[src/rtl/vga_timing.sv]
// vga_timing: raster counters driving registered pixel coords, visible flag, frame pulse and delayed active-low syncs
module vga_timing #(
  parameter int H_VISIBLE  = 640,
  parameter int H_FRONT    = 16,
  parameter int H_SYNC     = 96,
  parameter int H_BACK     = 48,
  parameter int V_VISIBLE  = 480,
  parameter int V_FRONT    = 10,
  parameter int V_SYNC     = 2,
  parameter int V_BACK     = 33,
  parameter int SYNC_DELAY = 1
) (
  input  logic        clk,
  input  logic        n_reset,
  output logic [10:0] x,
  output logic [10:0] y,
  output logic        candraw,
  output logic        vga_hs,
  output logic        vga_vs,
  output logic        frame_start
);
  localparam int H_TOTAL = H_VISIBLE + H_FRONT + H_SYNC + H_BACK;
  localparam int V_TOTAL = V_VISIBLE + V_FRONT + V_SYNC + V_BACK;
  localparam logic [10:0] H_LAST = 11'(H_TOTAL - 1);
  localparam logic [10:0] V_LAST = 11'(V_TOTAL - 1);
  localparam logic [10:0] H_VIS  = 11'(H_VISIBLE);
  localparam logic [10:0] V_VIS  = 11'(V_VISIBLE);
  localparam logic [10:0] HS_BEG = 11'(H_VISIBLE + H_FRONT);
  localparam logic [10:0] HS_END = 11'(H_VISIBLE + H_FRONT + H_SYNC);
  localparam logic [10:0] VS_BEG = 11'(V_VISIBLE + V_FRONT);
  localparam logic [10:0] VS_END = 11'(V_VISIBLE + V_FRONT + V_SYNC);
  logic [10:0] h_cnt_q, h_cnt_d, v_cnt_q, v_cnt_d, x_q, y_q;
  logic candraw_q, frame_start_q, hs_raw, vs_raw;
  // bit 0 is the output register of the raw decode, higher bits delay it to match renderer latency
  logic [SYNC_DELAY:0] hs_q, vs_q;
  // next counter values and sync decode of the current raster position
  always_comb begin
    h_cnt_d = (h_cnt_q == H_LAST) ? '0 : h_cnt_q + 11'd1;
    v_cnt_d = (h_cnt_q != H_LAST) ? v_cnt_q : (v_cnt_q == V_LAST) ? '0 : v_cnt_q + 11'd1;
    hs_raw  = !(h_cnt_q >= HS_BEG && h_cnt_q < HS_END);
    vs_raw  = !(v_cnt_q >= VS_BEG && v_cnt_q < VS_END);
  end
  // counters advance every pixel clock; outputs register the decode of the pre-edge count
  always_ff @(posedge clk or negedge n_reset)
    if (!n_reset) begin
      h_cnt_q       <= '0;
      v_cnt_q       <= '0;
      x_q           <= '0;
      y_q           <= '0;
      candraw_q     <= 1'b0;
      frame_start_q <= 1'b0;
      hs_q          <= '1;
      vs_q          <= '1;
    end else begin
      h_cnt_q       <= h_cnt_d;
      v_cnt_q       <= v_cnt_d;
      x_q           <= h_cnt_q;
      y_q           <= v_cnt_q;
      candraw_q     <= h_cnt_q < H_VIS && v_cnt_q < V_VIS;
      frame_start_q <= h_cnt_q == '0 && v_cnt_q == '0;
      hs_q          <= (hs_q << 1) | (SYNC_DELAY + 1)'(hs_raw);
      vs_q          <= (vs_q << 1) | (SYNC_DELAY + 1)'(vs_raw);
    end
  assign x           = x_q;
  assign y           = y_q;
  assign candraw     = candraw_q;
  assign frame_start = frame_start_q;
  assign vga_hs      = hs_q[SYNC_DELAY];
  assign vga_vs      = vs_q[SYNC_DELAY];
endmodule

[config.mk]
export PLATFORM = ihp-sg13g2
export DESIGN_NAME = vga_timing
export DESIGN_NICKNAME = d
export VERILOG_FILES = /design/src/rtl/vga_timing.sv
export SDC_FILE = /design/constraint.sdc
export NUM_CORES = 1
export LEC_CHECK = 0
export BUFFER_PORTS_ARGS = -buffer_cell sg13g2_buf_2
export CAP_MARGIN = 15
export CELL_PAD_IN_SITES_DETAIL_PLACEMENT = 1
export CELL_PAD_IN_SITES_GLOBAL_PLACEMENT = 1
export CORE_MARGIN = 17
export CORE_UTILIZATION = 45
export CTS_CLUSTER_DIAMETER = 80
export DETAILED_ROUTE_END_ITERATION = 10
export GPL_ROUTABILITY_DRIVEN = 0
export PLACE_DENSITY_LB_ADDON = 0.1
export SLEW_MARGIN = 20
export SYNTH_ARGS = -nofsm -noshare
export SYNTH_HDL_FRONTEND = slang
export SYNTH_SLANG_ARGS = --single-unit
[constraint.sdc]
create_clock -name clk -period 2.19 [get_ports clk]
set_input_delay 0.438 -clock clk [delete_from_list [all_inputs] [get_ports clk]]
set_output_delay 0.438 -clock clk [all_outputs]
set_load 0.01 [all_outputs]
## Yosys cells after proc, flatten, opt, wreduce, memory -nomap -nowiden

Cells that the tools add are included.

- Bits of input ports: 2
- Bits in registers: 50
- Word-level logic and storage cells: 31
- Output and inout bits: 26

- Multiplexer cells: 2
- Magnitude comparators: 6
- $add $sub $neg: 2
- Equal/unequal tests: 3
- Bitwise gates (word level): 2
- Reductions and logical operators: 8

Operator list:

| cell | count |
|---|---|
| 11-bit by 1-bit adder with 11-bit output (second input constant) | 2 |
| 11-bit by 10-bit equality test with 1-bit output (second input constant) | 2 |
| 11-bit logical NOT | 2 |
| 11-bit by 10-bit < comparator with 1-bit output (second input constant) | 2 |
| 11-bit by 9-bit < comparator with 1-bit output (second input constant) | 2 |
| 11-bit 2-to-1 mux | 2 |
| 11-bit by 10-bit >= comparator with 1-bit output (second input constant) | 1 |
| 11-bit by 9-bit >= comparator with 1-bit output (second input constant) | 1 |
| 11-bit by 10-bit inequality test with 1-bit output (second input constant) | 1 |
| 1-bit logical AND | 4 |
| 2-bit by 1-bit bitwise OR with 2-bit output | 2 |
| 1-bit logical NOT | 2 |

## Depth between registers and ports, before layout

Gate-level depths: netlist of the first run.

- Depth after elaboration: 4
- Mapped depth: 5

## Worst setup path after synthesis of the first run

No wires, ideal clock.

- Path type: register to register
- From: register h_cnt_q[0]
- To: register v_cnt_q[6]
- Period minus slack after synthesis: 1.066 ns
- Data arrival time: 0.941 ns
- Slack: 1.124 ns
- Stages on the path, launching flop included: 6
- Path buffers: 1
- Path through: dfrbpq_1 and4_1 nand2_2 buf_4 nor4_1 xor2_1

- Longest elaborated chain between the ends: 1

RTL lines:

| what | RTL line | RTL |
|---|---|---|
| start: declaration | 32 | `logic [10:0] h_cnt_q, h_cnt_d, v_cnt_q, v_cnt_d, x_q, y_q;` |
| start signal: assignment | 55 | `h_cnt_q <= h_cnt_d;` |
| 11-bit by 10-bit inequality test with 1-bit output | 39 | `v_cnt_d = (h_cnt_q != H_LAST) ? v_cnt_q : (v_cnt_q == V_LAST) ? '0 : v_cnt_q + 11'd1;` |
| end signal: assignment | 56 | `v_cnt_q <= v_cnt_d;` |
| end: declaration | 32 |  |

No other way between the ends.
A chain may end at the register's enable or synchronous reset.

## Worst setup path after layout of the first run

- From: register h_cnt_q[0]
- To: register v_cnt_q[7]

Same word-level chain as after synthesis.

==> flow_summary.toml, run 1 <==
[run_status]
status = "completed"

[cts]
clock_path_buffers = 2
cts_tree = "built"
clkTransAtPathRegs_ps = 50
clk_latency_ps = 230
cts_setup_buffers = 0
cts_resized = 0
cts_num_sinks = 50
numCtsBuffers = 9
root_buffer = "buf_4"
htreeDepth = 3
cts_hold_buf = 0

[power_and_ir_drop]
clockPowerShare = 0.223
power_frac_seq = 0.768
power_density_mw_per_mm2 = 405
p_int_mw = 1.38
peakVddDrop_mv = 1.85
power_frac_comb = 0.009
swShare = 0.130
p_sw_uw = 206
p_leak_nw = 213

[synth]
syn_inst = 147
synth-seq-cells = 50
yosys_warnings = 1
synth.distinct_cells = 23
synth_nets = 149
avgSynthCellArea_um2 = 23.5
synth_area_mm2 = 0.00346
synth_seq_area_share = 0.708

[worst_hold_path]
hp-class = "flip-flop to flip-flop"
hold_start = "hs_q[0]$_DFF_PN1_"

[timing]
hold_violations = 0
slew_viol_final = 0
drv_fanout = 0
setup_viol_count_final = 0
rsz0062_at_grt = "false"
fin_tns_setup_ps = 0
max_slew_margin = 0.843
fmax_ghz = 0.757
layout_setup_ws_ps = 870
fin_crit_sh = 0.603
clock_skew_ps = 6.02
worst_pin_slew_ps = 395
min_period_ps = 1320
holdWs_ps = 204

[drt]
drt_iter0_drc = 55
drc = 0
ant_nets = 0
wl_mm = 5.28
wire_per_inst_um = 26.8
drt_first_pass_iters = 4
via_per_inst = 6.32
vias = 1245

[global_route]
grt_max_degree = 9
grt_overflow = 0
grt_pass1_vias = 1348
track_usage = 0.0547
antenna_found_initial = 0
grt_pass1_wl_mm = 8.70

[final_layout]
layout_commonest_cell = "dfrbpq_1"
drive_above_1_share = 0.193
syn_to_final_growth_pct = 13.1
fin_nets = 195
final_cell_mix = "dfrbpq_1, buf_2, nand2_1, inv_1, nor4_1"
final_core_util = 0.538
diodes = 0

[setup_path]
crit_arrival_ps = 1430
crit_fanout = 8
reg2reg_from = "h_cnt_q[0]$_DFF_PN0_"
slowest_delay_ps = 260
required_ps = 2300
critPathTopFamily = "simple AND/OR/NAND/NOR gates"
path_cells = "and4_1 > nand2_2 > buf_1 > nor4_1 > xor2_1"
crit_buf_inv = 1
crit_path_start_kind = "flip-flop"
crit_type = "flip-flop to flip-flop"
cp-end-kind = "flip-flop"
crit_start = "h_cnt_q[0]$_DFF_PN0_"
slowest_stage = "and4_1"

[floorplan]
num_rows = 22
die_h_um = 122
ios = 28
die_x_um = 122
tap_cells = 0
die_area_mm2 = 0.0148
coreArea_mm2 = 0.00726
initial_core_util = 0.476

[run]
cap_violations = 0

[place]
numPortBuffers = 27
preCtsSetupSlack_ps = 871
dp.final_hpwl_mm = 3.89
-- registers in the layout, indices dropped and copies added (netlist names) --
signal       count
frame_start      1
h_cnt_q         11
x               11
y               11
vs_q             2
candraw          1
v_cnt_q         11
hs_q             2
-- synthesized netlist by cell type, drive strengths merged --
cell    instances  area (um^2)
nor4           13          152
nand4           6         65.3
dfrbpq         50         2450
or4             3         43.5
and4            1         14.5
xnor2           8          116
a21o            1         12.7
buf             2         29.0
nor2b           1         9.07
and2            4         36.3
nand3           7         63.5
nand2          14          105
o21ai           5         45.4
xor2            8          116
or2             2         18.1
inv             7         38.1
and3            1         12.7
nor3            6         54.4
a22oi           2         21.7
nor2            4         29.0
or3             2         25.4
-- final timing paths --
path | to | slack [ps] | depth (start not counted)
setup / recovery | v_cnt_q[7]$_DFFE_PN0N_ | 870 | 5
hold / removal | hs_q[1]$_DFF_PN1_ | 200 | 0
setup reg to reg | v_cnt_q[7]$_DFFE_PN0N_ | 870 | 5
hold reg to reg | hs_q[1]$_DFF_PN1_ | 200 | 0
max in group asynchronous | v_cnt_q[3]$_DFFE_PN0N_ | 1200 | 3
min in group asynchronous | h_cnt_q[10]$_DFF_PN0_ | 450 | 1
-- power groups by stage --
stage	registers, mW	clock network [mW]	logic, mW
global route	1.21	0.401	0.0160
detailed placement	1.23	0	0.0145
CTS	1.21	0.368	0.0146
global placement	1.23	0	0.0141
floorplan	1.23	0	0.0000118
finish	1.21	0.354	0.0141
-- final cells by class --
cell class                 instances  area, um^2
fill                             443        3350
sequential                        50        2450
multi-input combinational         88         942
timing repair buffer              37         318
clock buffer                       9         131
inverter                           7        38.1
clock inverter                     6        32.7
-- kinds of logic after synthesis --
group                  synth area share
AND/OR/NAND/NOR                   0.182
flip-flops                        0.708
AO/OA/AOI/OAI                    0.0231
XOR/XNOR                         0.0672
buffers and inverters            0.0194
-- metal layers --
metal	up-vias	routed length [um]	global-route usage
Metal5	-	0	0
Metal4	0	88	0
Metal1	654	-	-
Metal3	18	2380	0.0870
Metal2	573	2810	0.138
-- through the flow --
step | cell area [um^2] | std cells | power [mW]
finish | 3910 | 197 | 1.58
global route | 3910 | 197 | 1.63
CTS | 3910 | 197 | 1.60
detailed placement | 3750 | 182 | 1.25
global placement | 3750 | 182 | 1.25
floorplan | 3460 | 147 | 1.23
Note: power is estimated with default switching activity, not from simulation.
==> run 2: changes to the inputs <==
Clock period 2.19 ns to 1.35 ns, I/O delays scaled along.
==> flow_summary.toml, run 2 (synthesized netlist as in run 1, its figures left out) <==
[run_status]
status = "completed"

[final_layout]
design_area_mm2 = 0.00399
final_core_util = 0.550
diodes = 0
syn_to_final_growth_pct = 15.5
final_cell_mix = "dfrbpq_1, buf_2, buf_1"
fin_nets = 205
layout_commonest_cell = "dfrbpq_1"
drive_above_1_share = 0.198

[drt]
drt_first_pass_iters = 4
via_per_inst = 6.07
dr_wl_metal3_mm = 2.18
wl_mm = 5.30
ant_nets = 0
drt_iter0_drc = 83
vias = 1256
route.metal4.wl_um = 66
wl_metal2_mm = 3.05
wire_per_inst_um = 25.6
drc = 0

[run]
cap_violations = 0

[floorplan]
coreArea_mm2 = 0.00726
initial_core_util = 0.476
die_x_um = 122
die_area_mm2 = 0.0148
num_rows = 22
tap_cells = 0
die_h_um = 122
ios = 28

[setup_path]
worstSetupEndpoint = "v_cnt_q[7]$_DFFE_PN0N_"
crit_type = "flip-flop to flip-flop"
reg2reg_depth = 5
crit_path_start_kind = "flip-flop"
crit_start = "h_cnt_q[6]$_DFF_PN0_"
reg2reg_from = "h_cnt_q[6]$_DFF_PN0_"
cp-end-kind = "flip-flop"
crit_fanout = 8
worstReg2RegEnd = "v_cnt_q[7]$_DFFE_PN0N_"
crit_arrival_ps = 1320
r2r_slack_ps = 140
required_ps = 1460

[global_route]
antenna_found_initial = 0
grt_max_degree = 9
grt_pass1_vias = 1325
grt_pass1_wl_mm = 8.45
grt_overflow = 0
track_usage = 0.0529

[timing]
fin_tns_setup_ps = 0
min_period_ps = 1210
drv_fanout = 0
fmax_ghz = 0.826
max_slew_margin = 0.890
rsz0062_at_grt = "false"
slew_viol_final = 0
setup_viol_count_final = 0
fin_crit_sh = 0.897
worst_pin_slew_ps = 276
clock_skew_ps = 4.92
hold_violations = 0
holdWs_ps = 201

[worst_hold_path]
hp-class = "flip-flop to flip-flop"

[cts]
cts_num_sinks = 50
clk_latency_ps = 230
numCtsBuffers = 9
cts_setup_buffers = 0
clock_path_buffers = 2
cts_resized = 0
clkTransAtPathRegs_ps = 50
cts_hold_buf = 0
cts_tree = "built"
root_buffer = "buf_4"
htreeDepth = 3

[place]
numPortBuffers = 27
dp.final_hpwl_mm = 4.01
placed_area_mm2 = 0.00383

[power_and_ir_drop]
p_leak_nw = 206
power_density_mw_per_mm2 = 641
peakVddDrop_mv = 3.32
==> run 2: where the power goes <==
group	internal, mW	switching [mW]
clock	0.259	0.306
combinational	0.00530	0.0190
sequential	1.97	0
==> run 2: final cells by class <==
| type | instances | area (um^2) |
|---|---|---|
| timing repair buffer | 47 | 401 |
| inverter | 7 | 38.1 |
| clock buffer | 9 | 131 |
| fill | 455 | 3270 |
| multi-input combinational | 88 | 942 |
| clock inverter | 6 | 32.7 |
| sequential | 50 | 2450 |
==> run 2: metal layers <==
layer	track usage	vias up	part of all wire
Metal5	0	-	0
Metal3	0.0746	16	0.41
Metal2	0.146	571	0.58
Metal4	0	0	0.012
Metal1	-	669	-
==> run 2: worst min-delay path by stage <==
stage / from / to / slack (ps) / cells after the start
after floorplan: hs_q[0]$_DFF_PN1_ / hs_q[1]$_DFF_PN1_ / 180 / 0
after global placement: vs_q[0]$_DFF_PN1_ / vs_q[1]$_DFF_PN1_ / 180 / 0
after detailed placement: hs_q[0]$_DFF_PN1_ / hs_q[1]$_DFF_PN1_ / 190 / 0
after CTS: hs_q[0]$_DFF_PN1_ / hs_q[1]$_DFF_PN1_ / 200 / 0
after global routing: hs_q[0]$_DFF_PN1_ / hs_q[1]$_DFF_PN1_ / 210 / 0
final: hs_q[0]$_DFF_PN1_ / hs_q[1]$_DFF_PN1_ / 200 / 0
==> run 2: metrics by stage <==
stage	worst slack, ps	std cells	power (mW)
2_1_floorplan	284	147	2.00
3_3_place_gp	213	192	2.02
3_5_place_dp	147	192	2.02
4_1_cts	131	207	2.58
5_1_grt	34.9	207	2.63
6_report	140	207	2.56
==> run 2: critical path, cell delays in order, from the launching register on <==
cell and delay, ps:
dfrbpq_1 220, or2_1 160, or4_1 260, buf_4 130, nor4_1 170, xor2_1 150
==> run 3: changes to the inputs <==
Settings changed: CORE_UTILIZATION 45 to 46, CTS_CLUSTER_DIAMETER 80 to 100, REMOVE_ABC_BUFFERS set to 1.
==> flow_summary.toml, run 3 (synthesized netlist as in run 1, its figures left out) <==
[cts]
clock_path_buffers = 2
htreeDepth = 3
cts_resized = 0
cts_setup_buffers = 0
clkTransAtPathRegs_ps = 50
clk_latency_ps = 220
cts_tree = "built"
cts_num_sinks = 50
numCtsBuffers = 9
cts_hold_buf = 0
root_buffer = "buf_4"

[power_and_ir_drop]
peakVddDrop_mv = 3.34
power_mw = 2.56
power_density_mw_per_mm2 = 641
p_leak_nw = 200

[timing]
fin_crit_sh = 0.921
rsz0062_at_grt = "false"
hold_violations = 0
slew_viol_final = 0
drv_fanout = 0
clock_skew_ps = 3.71
worst_pin_slew_ps = 349
min_period_ps = 1240
fmax_ghz = 0.804
setup_viol_count_final = 0
max_slew_margin = 0.861
holdWs_ps = 201
fin_tns_setup_ps = 0

[drt]
drc = 0
route.metal4.wl_um = 25
ant_nets = 0
via_per_inst = 6.05
dr_wl_metal3_mm = 2.35
drt_iter0_drc = 71
vias = 1252
wl_metal2_mm = 2.82
wire_per_inst_um = 25.1
wl_mm = 5.20
drt_first_pass_iters = 4

[run_status]
status = "completed"

[final_layout]
syn_to_final_growth_pct = 15.5
final_core_util = 0.556
final_cell_mix = "dfrbpq_1, buf_2, buf_1"
fin_cells = 207
layout_commonest_cell = "dfrbpq_1"
diodes = 0
fill_cells = 442
drive_above_1_share = 0.203
fin_nets = 205

[worst_hold_path]
hold_depth = 0
hp-class = "flip-flop to flip-flop"

[run]
cap_violations = 0

[place]
numPortBuffers = 27
dp.cells = 192
dp.final_hpwl_mm = 3.96

[global_route]
grt_pass1_vias = 1335
track_usage = 0.0526
antenna_found_initial = 0
grt_pass1_wl_mm = 8.40
grt_max_degree = 9
grt_overflow = 0

[floorplan]
die_area_mm2 = 0.0146
tap_cells = 0
num_rows = 22
ios = 28
coreArea_mm2 = 0.00719
die_x_um = 121
die_h_um = 121
initial_core_util = 0.481

[setup_path]
crit_type = "flip-flop to flip-flop"
reg2reg_depth = 5
crit_path_start_kind = "flip-flop"
required_ps = 1450
cp-end-kind = "flip-flop"
crit_arrival_ps = 1350
crit_fanout = 8
## run 3: changes by cell type in the layout (fill, tap and decap cells not counted)
cell,delta
buf_2,+1
buf_1,-1
## run 3: stage by stage
stage	instance area (um^2)	worst slack, ps
2_1_floorplan	3430	293
3_3_place_gp	3830	121
3_5_place_dp	3830	92.7
4_1_cts	4000	78.5
5_1_grt	4000	9.35
6_report	4000	106
## run 3: final timing paths
path                                      start                     end  slack (ps)
hold / removal                vs_q[0]$_DFF_PN1_       vs_q[1]$_DFF_PN1_         200
min in group asynchronous               n_reset  v_cnt_q[8]$_DFFE_PN0N_         270
max in group asynchronous               n_reset          x[3]$_DFF_PN0_         660
hold reg to reg               vs_q[0]$_DFF_PN1_       vs_q[1]$_DFF_PN1_         200
setup reg to reg           h_cnt_q[5]$_DFF_PN0_  v_cnt_q[6]$_DFFE_PN0N_         110
setup / recovery           h_cnt_q[5]$_DFF_PN0_  v_cnt_q[6]$_DFFE_PN0N_         110
## run 3: critical path: stages, from the launching register on
cell and delay (ps):
dfrbpq_1 220, or2_1 160, or4_1 260, buf_2 150, nor4_1 200, xor2_1 140
## run 3: final cells by class
cell class	count	area [um^2]	share of cell area
multi-input cells	88	942	0.236
inverters	7	38.1	0.00954
clock buffers	9	131	0.0327
flip-flops and latches	50	2450	0.613
clock inverters	6	32.7	0.00817
repair buffers	47	403	0.101
## run 3: metal layers
metal   up-vias  track usage  part of all wire
Metal1      675            -                 -
Metal2      566        0.127              0.54
Metal3       11       0.0877              0.45
Metal4        0            0            0.0048
Metal5        -            0                 0
## run 3: where the power goes
group          switching, mW  internal, mW
Sequential                 0          1.97
Combinational         0.0201       0.00680
Clock                  0.303         0.259
Total                  0.323          2.24
